File: src/rtl/m1_pkg.sv
// Shared types, coefficients and saturation helper for the 4:2:2 -> RGB stream.
// Latency: n/a (declarations only).
// Backpressure: n/a.
package m1_pkg;

   typedef enum logic [2:0] {
      ST_IDLE,
      ST_PRIME,
      ST_RUN,
      ST_FLUSH,
      ST_DONE
   } state_t;

   // 6-tap half-pel chroma interpolator: taps (21, -52, 159, 159, -52, 21) / 256
   localparam int FIR_C0    = 21;
   localparam int FIR_C1    = 52;
   localparam int FIR_C2    = 159;
   localparam int FIR_RND   = 128;
   localparam int FIR_SHIFT = 8;

   // BT.601 studio-range YUV -> RGB, 16.16 fixed point
   localparam int CSC_Y_OFF = 16;
   localparam int CSC_C_OFF = 128;
   localparam int CSC_KY    = 76284;
   localparam int CSC_KRV   = 104595;
   localparam int CSC_KGU   = 25624;
   localparam int CSC_KGV   = 53281;
   localparam int CSC_KBU   = 132251;
   localparam int CSC_SHIFT = 16;

   // Saturate a signed value to the unsigned range of an sw-bit sample.
   function automatic int clip_sw(input int x, input int sw);
      int hi;
      hi = (1 << sw) - 1;
      if (x < 0) return 0;
      else if (x > hi) return hi;
      else return x;
   endfunction

endpackage

File: src/rtl/yuv2rgb_csc.sv
// Per-pixel YUV -> RGB colour conversion: products, then sum + saturate.
// Latency: 2 cycles of i_en (product register, then output register).
// Backpressure: whole pipe freezes while i_en is low; outputs hold.
module yuv2rgb_csc
   import m1_pkg::*;
#(
   parameter int SW = 8
) (
   input  logic            i_clk,
   input  logic            i_rst,
   input  logic            i_en,
   input  logic [SW-1:0]   i_y,
   input  logic [SW-1:0]   i_u,
   input  logic [SW-1:0]   i_v,
   output logic [3*SW-1:0] o_rgb
);

   int w_y, w_u, w_v;
   int w_r, w_g, w_b;
   logic signed [31:0] r_py, r_prv, r_pgu, r_pgv, r_pbu;
   logic [3*SW-1:0] r_rgb;

   // remove the studio-range offsets
   always_comb begin
      w_y = int'(i_y) - CSC_Y_OFF;
      w_u = int'(i_u) - CSC_C_OFF;
      w_v = int'(i_v) - CSC_C_OFF;
   end

   // stage 2: the five coefficient products
   always_ff @(posedge i_clk) begin
      if (i_rst) begin
         r_py  <= '0;
         r_prv <= '0;
         r_pgu <= '0;
         r_pgv <= '0;
         r_pbu <= '0;
      end else if (i_en) begin
         r_py  <= CSC_KY  * w_y;
         r_prv <= CSC_KRV * w_v;
         r_pgu <= CSC_KGU * w_u;
         r_pgv <= CSC_KGV * w_v;
         r_pbu <= CSC_KBU * w_u;
      end
   end

   // per-channel sum, arithmetic shift back to integer, saturate
   always_comb begin
      w_r = clip_sw((r_py + r_prv) >>> CSC_SHIFT, SW);
      w_g = clip_sw((r_py - r_pgu - r_pgv) >>> CSC_SHIFT, SW);
      w_b = clip_sw((r_py + r_pbu) >>> CSC_SHIFT, SW);
   end

   // stage 3: output register
   always_ff @(posedge i_clk) begin
      if (i_rst) r_rgb <= '0;
      else if (i_en) r_rgb <= {SW'(w_r), SW'(w_g), SW'(w_b)};
   end

   assign o_rgb = r_rgb;

endmodule

File: src/rtl/m1_upsample_csc.sv
// 4:2:2 YUV pair stream -> 4:4:4 chroma upsample (edge-replicated window) -> RGB pair stream with line/frame framing.
// Latency: 3 cycles from a window shift (input accept or flush step) to out_valid.
// Backpressure: one global enable (!out_valid | out_ready) freezes every stage; in_ready drops while stalled.
// Build option M1_FIR6_EN selects the 6-tap odd-pixel chroma FIR; otherwise a 2-tap average is used.
module m1_upsample_csc
   import m1_pkg::*;
#(
   parameter int LINE_WIDTH = 320,
   parameter int NUM_LINES  = 240,
   parameter int SW         = 8
) (
   input  logic            CLOCK_50_I,
   input  logic            Reset,
   input  logic            start,
   input  logic            in_valid,
   output logic            in_ready,
   input  logic [2*SW-1:0] in_y,
   input  logic [SW-1:0]   in_u,
   input  logic [SW-1:0]   in_v,
   output logic            out_valid,
   input  logic            out_ready,
   output logic [3*SW-1:0] out_rgb0,
   output logic [3*SW-1:0] out_rgb1,
   output logic            out_last,
   output logic            frame_done
);

   localparam int P  = LINE_WIDTH / 2;
   localparam int PW = $clog2(P + 1);
   localparam int LW = $clog2(NUM_LINES + 1);

   state_t          r_state;
   logic [PW-1:0]   r_beat;
   logic [LW-1:0]   r_line;
   logic [1:0]      r_flush;
   logic [SW-1:0]   r_wu [6];
   logic [SW-1:0]   r_wv [6];
   logic [2*SW-1:0] r_dly [3];
   logic [2*SW-1:0] r_s0_y, r_s1_y;
   logic            r_s0_vld, r_s0_last, r_s1_vld, r_s1_last, r_s2_vld, r_s2_last;
   logic            r_out_vld, r_out_last, r_frame_done;
   logic [SW-1:0]   r_s1_ue, r_s1_ve, r_s1_uo, r_s1_vo;
   logic [SW-1:0]   w_uo, w_vo;
   logic            w_en, w_acc;

   assign w_en     = !r_out_vld | out_ready;
   assign in_ready = w_en & ((r_state == ST_PRIME) | (r_state == ST_RUN));
   assign w_acc    = in_valid & in_ready;

   // framing FSM, chroma window, luma delay line and shift-time tap
   always_ff @(posedge CLOCK_50_I) begin
      if (Reset) begin
         r_state      <= ST_IDLE;
         r_beat       <= '0;
         r_line       <= '0;
         r_flush      <= '0;
         r_s0_y       <= '0;
         r_s0_vld     <= 1'b0;
         r_s0_last    <= 1'b0;
         r_frame_done <= 1'b0;
         for (int i = 0; i < 6; i++) begin
            r_wu[i] <= '0;
            r_wv[i] <= '0;
         end
         for (int i = 0; i < 3; i++) r_dly[i] <= '0;
      end else begin
         r_frame_done <= 1'b0;
         // a stage slot with no shift carries a bubble
         if (w_en) begin
            r_s0_vld  <= 1'b0;
            r_s0_last <= 1'b0;
         end
         case (r_state)
            ST_IDLE: begin
               if (start) begin
                  r_state <= ST_PRIME;
                  r_line  <= '0;
                  r_beat  <= '0;
                  r_flush <= '0;
               end
            end
            ST_PRIME: begin
               if (w_acc) begin
                  // left edge: every tap starts as u0/v0
                  for (int i = 0; i < 6; i++) begin
                     r_wu[i] <= in_u;
                     r_wv[i] <= in_v;
                  end
                  r_dly[0] <= in_y;
                  r_dly[1] <= r_dly[0];
                  r_dly[2] <= r_dly[1];
                  r_s0_y   <= r_dly[2];
                  r_beat   <= PW'(1);
                  r_state  <= ST_RUN;
               end
            end
            ST_RUN: begin
               if (w_acc) begin
                  for (int i = 0; i < 5; i++) begin
                     r_wu[i] <= r_wu[i+1];
                     r_wv[i] <= r_wv[i+1];
                  end
                  r_wu[5]  <= in_u;
                  r_wv[5]  <= in_v;
                  r_dly[0] <= in_y;
                  r_dly[1] <= r_dly[0];
                  r_dly[2] <= r_dly[1];
                  // the delay line's oldest entry is the luma of pair beat-3
                  r_s0_y   <= r_dly[2];
                  r_s0_vld <= (r_beat >= PW'(3));
                  r_beat   <= r_beat + PW'(1);
                  if (r_beat == PW'(P - 1)) begin
                     r_state <= ST_FLUSH;
                     r_flush <= '0;
                  end
               end
            end
            ST_FLUSH: begin
               if (w_en) begin
                  // right edge: keep re-inserting the last chroma sample
                  for (int i = 0; i < 5; i++) begin
                     r_wu[i] <= r_wu[i+1];
                     r_wv[i] <= r_wv[i+1];
                  end
                  r_dly[0]  <= '0;
                  r_dly[1]  <= r_dly[0];
                  r_dly[2]  <= r_dly[1];
                  r_s0_y    <= r_dly[2];
                  r_s0_vld  <= 1'b1;
                  r_s0_last <= (r_flush == 2'd2);
                  r_flush   <= r_flush + 2'd1;
                  if (r_flush == 2'd2) begin
                     r_line  <= r_line + LW'(1);
                     r_beat  <= '0;
                     r_state <= (r_line == LW'(NUM_LINES - 1)) ? ST_DONE : ST_PRIME;
                  end
               end
            end
            ST_DONE: begin
               // wait for the frame's final pair to leave before signalling
               if (r_out_vld & out_ready & r_out_last) begin
                  r_frame_done <= 1'b1;
                  r_state      <= ST_IDLE;
               end
            end
            default: r_state <= ST_IDLE;
         endcase
      end
   end

`ifdef M1_FIR6_EN
   int w_fir_u, w_fir_v;
   // 6-tap symmetric FIR for the half-pel (odd pixel) chroma
   always_comb begin
      w_fir_u = FIR_C0 * (int'(r_wu[0]) + int'(r_wu[5]))
              - FIR_C1 * (int'(r_wu[1]) + int'(r_wu[4]))
              + FIR_C2 * (int'(r_wu[2]) + int'(r_wu[3])) + FIR_RND;
      w_fir_v = FIR_C0 * (int'(r_wv[0]) + int'(r_wv[5]))
              - FIR_C1 * (int'(r_wv[1]) + int'(r_wv[4]))
              + FIR_C2 * (int'(r_wv[2]) + int'(r_wv[3])) + FIR_RND;
      w_uo = SW'(clip_sw(w_fir_u >>> FIR_SHIFT, SW));
      w_vo = SW'(clip_sw(w_fir_v >>> FIR_SHIFT, SW));
   end
`else
   // rounded average of the two nearest chroma samples for the odd pixel
   always_comb begin
      w_uo = SW'((int'(r_wu[2]) + int'(r_wu[3]) + 1) >>> 1);
      w_vo = SW'((int'(r_wv[2]) + int'(r_wv[3]) + 1) >>> 1);
   end
`endif

   // stage 1 data plus valid/last tracking through stages 2 and 3
   always_ff @(posedge CLOCK_50_I) begin
      if (Reset) begin
         r_s1_y     <= '0;
         r_s1_ue    <= '0;
         r_s1_ve    <= '0;
         r_s1_uo    <= '0;
         r_s1_vo    <= '0;
         r_s1_vld   <= 1'b0;
         r_s1_last  <= 1'b0;
         r_s2_vld   <= 1'b0;
         r_s2_last  <= 1'b0;
         r_out_vld  <= 1'b0;
         r_out_last <= 1'b0;
      end else if (w_en) begin
         r_s1_y     <= r_s0_y;
         r_s1_ue    <= r_wu[2];
         r_s1_ve    <= r_wv[2];
         r_s1_uo    <= w_uo;
         r_s1_vo    <= w_vo;
         r_s1_vld   <= r_s0_vld;
         r_s1_last  <= r_s0_last;
         r_s2_vld   <= r_s1_vld;
         r_s2_last  <= r_s1_last;
         r_out_vld  <= r_s2_vld;
         r_out_last <= r_s2_last;
      end
   end

   yuv2rgb_csc #(.SW(SW)) u_csc_even (
      .i_clk (CLOCK_50_I),
      .i_rst (Reset),
      .i_en  (w_en),
      .i_y   (r_s1_y[2*SW-1:SW]),
      .i_u   (r_s1_ue),
      .i_v   (r_s1_ve),
      .o_rgb (out_rgb0)
   );

   yuv2rgb_csc #(.SW(SW)) u_csc_odd (
      .i_clk (CLOCK_50_I),
      .i_rst (Reset),
      .i_en  (w_en),
      .i_y   (r_s1_y[SW-1:0]),
      .i_u   (r_s1_uo),
      .i_v   (r_s1_vo),
      .o_rgb (out_rgb1)
   );

   assign out_valid  = r_out_vld;
   assign out_last   = r_out_last;
   assign frame_done = r_frame_done;

endmodule

File: config.mk
export PLATFORM = ihp-sg13g2
export DESIGN_NAME = m1_upsample_csc
export DESIGN_NICKNAME = d
export VERILOG_FILES = /design/src/rtl/m1_pkg.sv /design/src/rtl/yuv2rgb_csc.sv /design/src/rtl/m1_upsample_csc.sv
export SDC_FILE = /design/constraint.sdc
export NUM_CORES = 2
export LEC_CHECK = 0
export BUFFER_PORTS_ARGS = -buffer_cell sg13g2_buf_4
export CORE_MARGIN = 24
export CORE_UTILIZATION = 45
export DETAILED_ROUTE_END_ITERATION = 7
export PLACE_DENSITY = 0.61
export REMOVE_ABC_BUFFERS = 1
export SYNTH_ARGS = -nofsm -noshare
export SYNTH_HDL_FRONTEND = slang
export SYNTH_SLANG_ARGS = --single-unit
File: constraint.sdc
create_clock -name CLOCK_50_I -period 6.35 [get_ports CLOCK_50_I]
set_input_delay 0.9525 -clock CLOCK_50_I [delete_from_list [all_inputs] [get_ports CLOCK_50_I]]
set_output_delay 0.9525 -clock CLOCK_50_I [all_outputs]
set_load 0.005 [all_outputs]
==> flow_summary.toml <==
[run_status]
status = "finished with violations"
violations = "fanout limit"

[cells_and_area]
syn2layout_area_growth_pct = 6.13
layout.cells.most_common = "nand2_1"
antenna_cells = 0
drive_gt1_share_pct = 2.55
n_fill_cell = 11986
final_nets = 7719
fin_cells = 7686
layout_common_cells = "nand2_1, a21oi_1, nor2_1, o21ai_1, buf_1"

[worst_setup_path]
cp.arrival_ns = 3.45
cp.required_ns = 6.57
critPathKind = "reg2reg"
path_max_fanout = 8
endpoint_kind = "register"
critPathLaunchType = "register"

[synth]
yosysSeqAreaShare_pct = 26.7
ys_top_cells_by_area = "dfrbpq_1, xnor2_1, a21oi_1"
syn_area_per_cell_um2 = 12.0
synth_largest_area_cell = "dfrbpq_1"
ys_warn_count = 3
synth_ff_type = "dfrbpq_1"
synth_top_area_share_pct = 26.7
ys_seq_elements = 478
synthCells = 7330
synth_cell_types = 40
syn-cell-area_um2 = 87700

[sta]
min_period_ns = 3.23
drv_fanout = 1
slew_violations = 0
fmax_mhz = 310
worst_pin_slew_ns = 0.727
finalSetupViolCount = 0
hold_viol = 0
fin_skew_ns = 0.0173
relSlewSlack_pct = 71.0
grt_setup_unrepaired = "no"
finalHoldWorstSlack_ns = 0.275
min_period_over_period_pct = 50.8

[global_route]
grtUsageTotal_pct = 11.0
grt_pass1_vias = 48800
grt_overflow = 0
antenna_found_initial = 0
grt_start_max_net_pins = 17
grt_pass1_wl_um = 322000

[floorplan]
dieWidth_um = 490
start_util_pct = 45.4
fp.dieH_um = 490
pin_count = 89
num_rows = 116
tap-cell-count = 0
fp.dieArea_um2 = 240000
coreArea_um2 = 193000

[power]
ir_drop_mv = 8.91
leakagePower_nw = 6600
p_per_area_nw_per_um2 = 185

[clocking]
numCtsBuffers = 77
root_buffer = "buf_16"
insertion_delay_ns = 0.35
htreeDepth = 4
clock-sinks = 478
cts_resized = 0
ctsHoldBuffers = 0
clk_path_buf_depth = 3
cts_setup_buffers = 0
cts.clk_slew.worst_paths_ns = 0.03
tritoncts = "built"

[routing]
wire_per_inst_um = 27.2
via_count = 49305
drt_iter0_markers = 2937
vias_per_cell = 6.41
wirelength_um = 209000
ant_nets = 0
dr.pass1.iters = 5
drc = 0

[placed_design]
portBuffers = 88
post-dp-hpwl_um = 168000
gp_congestion = 0.516
dp.cells = 7603

[hold_path]
hold_class = "reg2reg"

[flow_run]
cap_viol_max_count = 0
==> stage by stage <==
| step | setup slack (ns) | util [%] | power [mW] | instance area [µm²] | TNS (ns) |
|---|---|---|---|---|---|
| finish | 3.12 | 48.1 | 17.2 | 93100 | 0 |
| global route | 2.86 | 48.1 | 18.4 | 93100 | 0 |
| CTS | 3.17 | 48.1 | 17.1 | 93100 | 0 |
| detailed placement | 2.81 | 46.2 | 14.2 | 89400 | 0 |
| global placement | 2.83 | 46.2 | 14.1 | 89400 | 0 |
| floorplan | -2.76 | - | 11.9 | 83500 | -620.04 |
==> where the power goes <==
group | switching, mW | internal [mW]
registers | 0.502 | 5.08
clock network | 0.993 | 1.85
logic | 5.27 | 3.51
total | 6.76 | 10.4
==> routing by layer <==
| layer | share of wire [%] | GRT usage [%] | wire (µm) |
|---|---|---|---|
| Metal2 | 46 | 24.3 | 96400 |
| Metal3 | 50 | 20.0 | 104000 |
| Metal5 | 0.092 | 0 | 192 |
| Metal4 | 4.0 | 0.117 | 8360 |
==> sequential cells by signal, indices dropped and copies added, names as in the netlist, 16 cells and up <==
signal and flops:
u_csc_even.r_prv 23, u_csc_odd.o_rgb 24, u_csc_even.r_pgv 23, r_s0_y 16
r_wu 32, u_csc_odd.r_pgv 24, r_wv 32, u_csc_even.r_pgu 16
r_s1_y 16, u_csc_even.o_rgb 24, u_csc_odd.r_prv 22, u_csc_odd.r_pbu 26
u_csc_odd.r_py 24, u_csc_even.r_py 24, u_csc_odd.r_pgu 16, r_dly 48
u_csc_even.r_pbu 26
==> cells in the mapped netlist (all sizes together) (43+ instances only) <==
| library cell | instances |
|---|---|
| a21o | 141 |
| a21oi | 800 |
| a221oi | 175 |
| a22oi | 185 |
| and2 | 118 |
| buf | 932 |
| dfrbpq | 478 |
| inv | 228 |
| mux2 | 52 |
| nand2 | 929 |
| nand2b | 174 |
| nand3 | 190 |
| nor2 | 793 |
| nor2b | 162 |
| nor3 | 277 |
| nor4 | 43 |
| o21ai | 721 |
| or2 | 77 |
| xnor2 | 516 |
| xor2 | 176 |
==> final cells by class <==
class | instances | area, µm² | share of cell area (%)
clock buffer | 81 | 3670 | 3.95
clock inverter | 2 | 10.9 | 0.0117
inverter | 228 | 1260 | 1.35
multi-input combinational | 5691 | 55400 | 59.5
sequential | 478 | 23400 | 25.1
tie | 478 | 3470 | 3.72
timing repair buffer | 728 | 5920 | 6.36
==> cells by family (layout without fill, tap and decap cells) <==
group / after synthesis / count (layout) / share of synthesized area [%]
AOI/OAI and AO/OA: 2022 / 2022 / 23.0
muxes: 57 / 57 / 1.29
other: 1 / 478 / 0.00827
DFF: 478 / 478 / 26.7
and+or+nand+nor: 2920 / 2920 / 27.4
buffers and inverters: 1160 / 1039 / 10.2
xor gates and xnor gates: 692 / 692 / 11.4
==> critical path: stages (launching register included) <==
cell      delay [ns]
dfrbpq_1        0.18
buf_1           0.20
nand2b_1        0.16
a21o_1          0.21
a21oi_1         0.09
o21ai_1         0.11
nand4_1         0.21
nor3_2          0.13
a221oi_1        0.18
a21o_1          0.21
a221oi_1        0.33
nor4_1          0.15
nor4_2          0.27
mux2_1          0.16
nand3_1         0.29
o21ai_1         0.16
a21o_1          0.10
==> path summary, 6_finish.rpt <==
kind | slack, ns | cells past startpoint | to | startpoint
max | 3.12 | 16 | u_csc_even.o_rgb[15] | u_csc_even.r_py[15]
min | 0.27 | 2 | out_valid | r_s2_vld
max reg2reg | 3.12 | 16 | u_csc_even.o_rgb[15] | u_csc_even.r_py[15]
min reg2reg | 0.27 | 2 | out_valid | r_s2_vld
No activity file was read; power rests on OpenSTA's default activity.
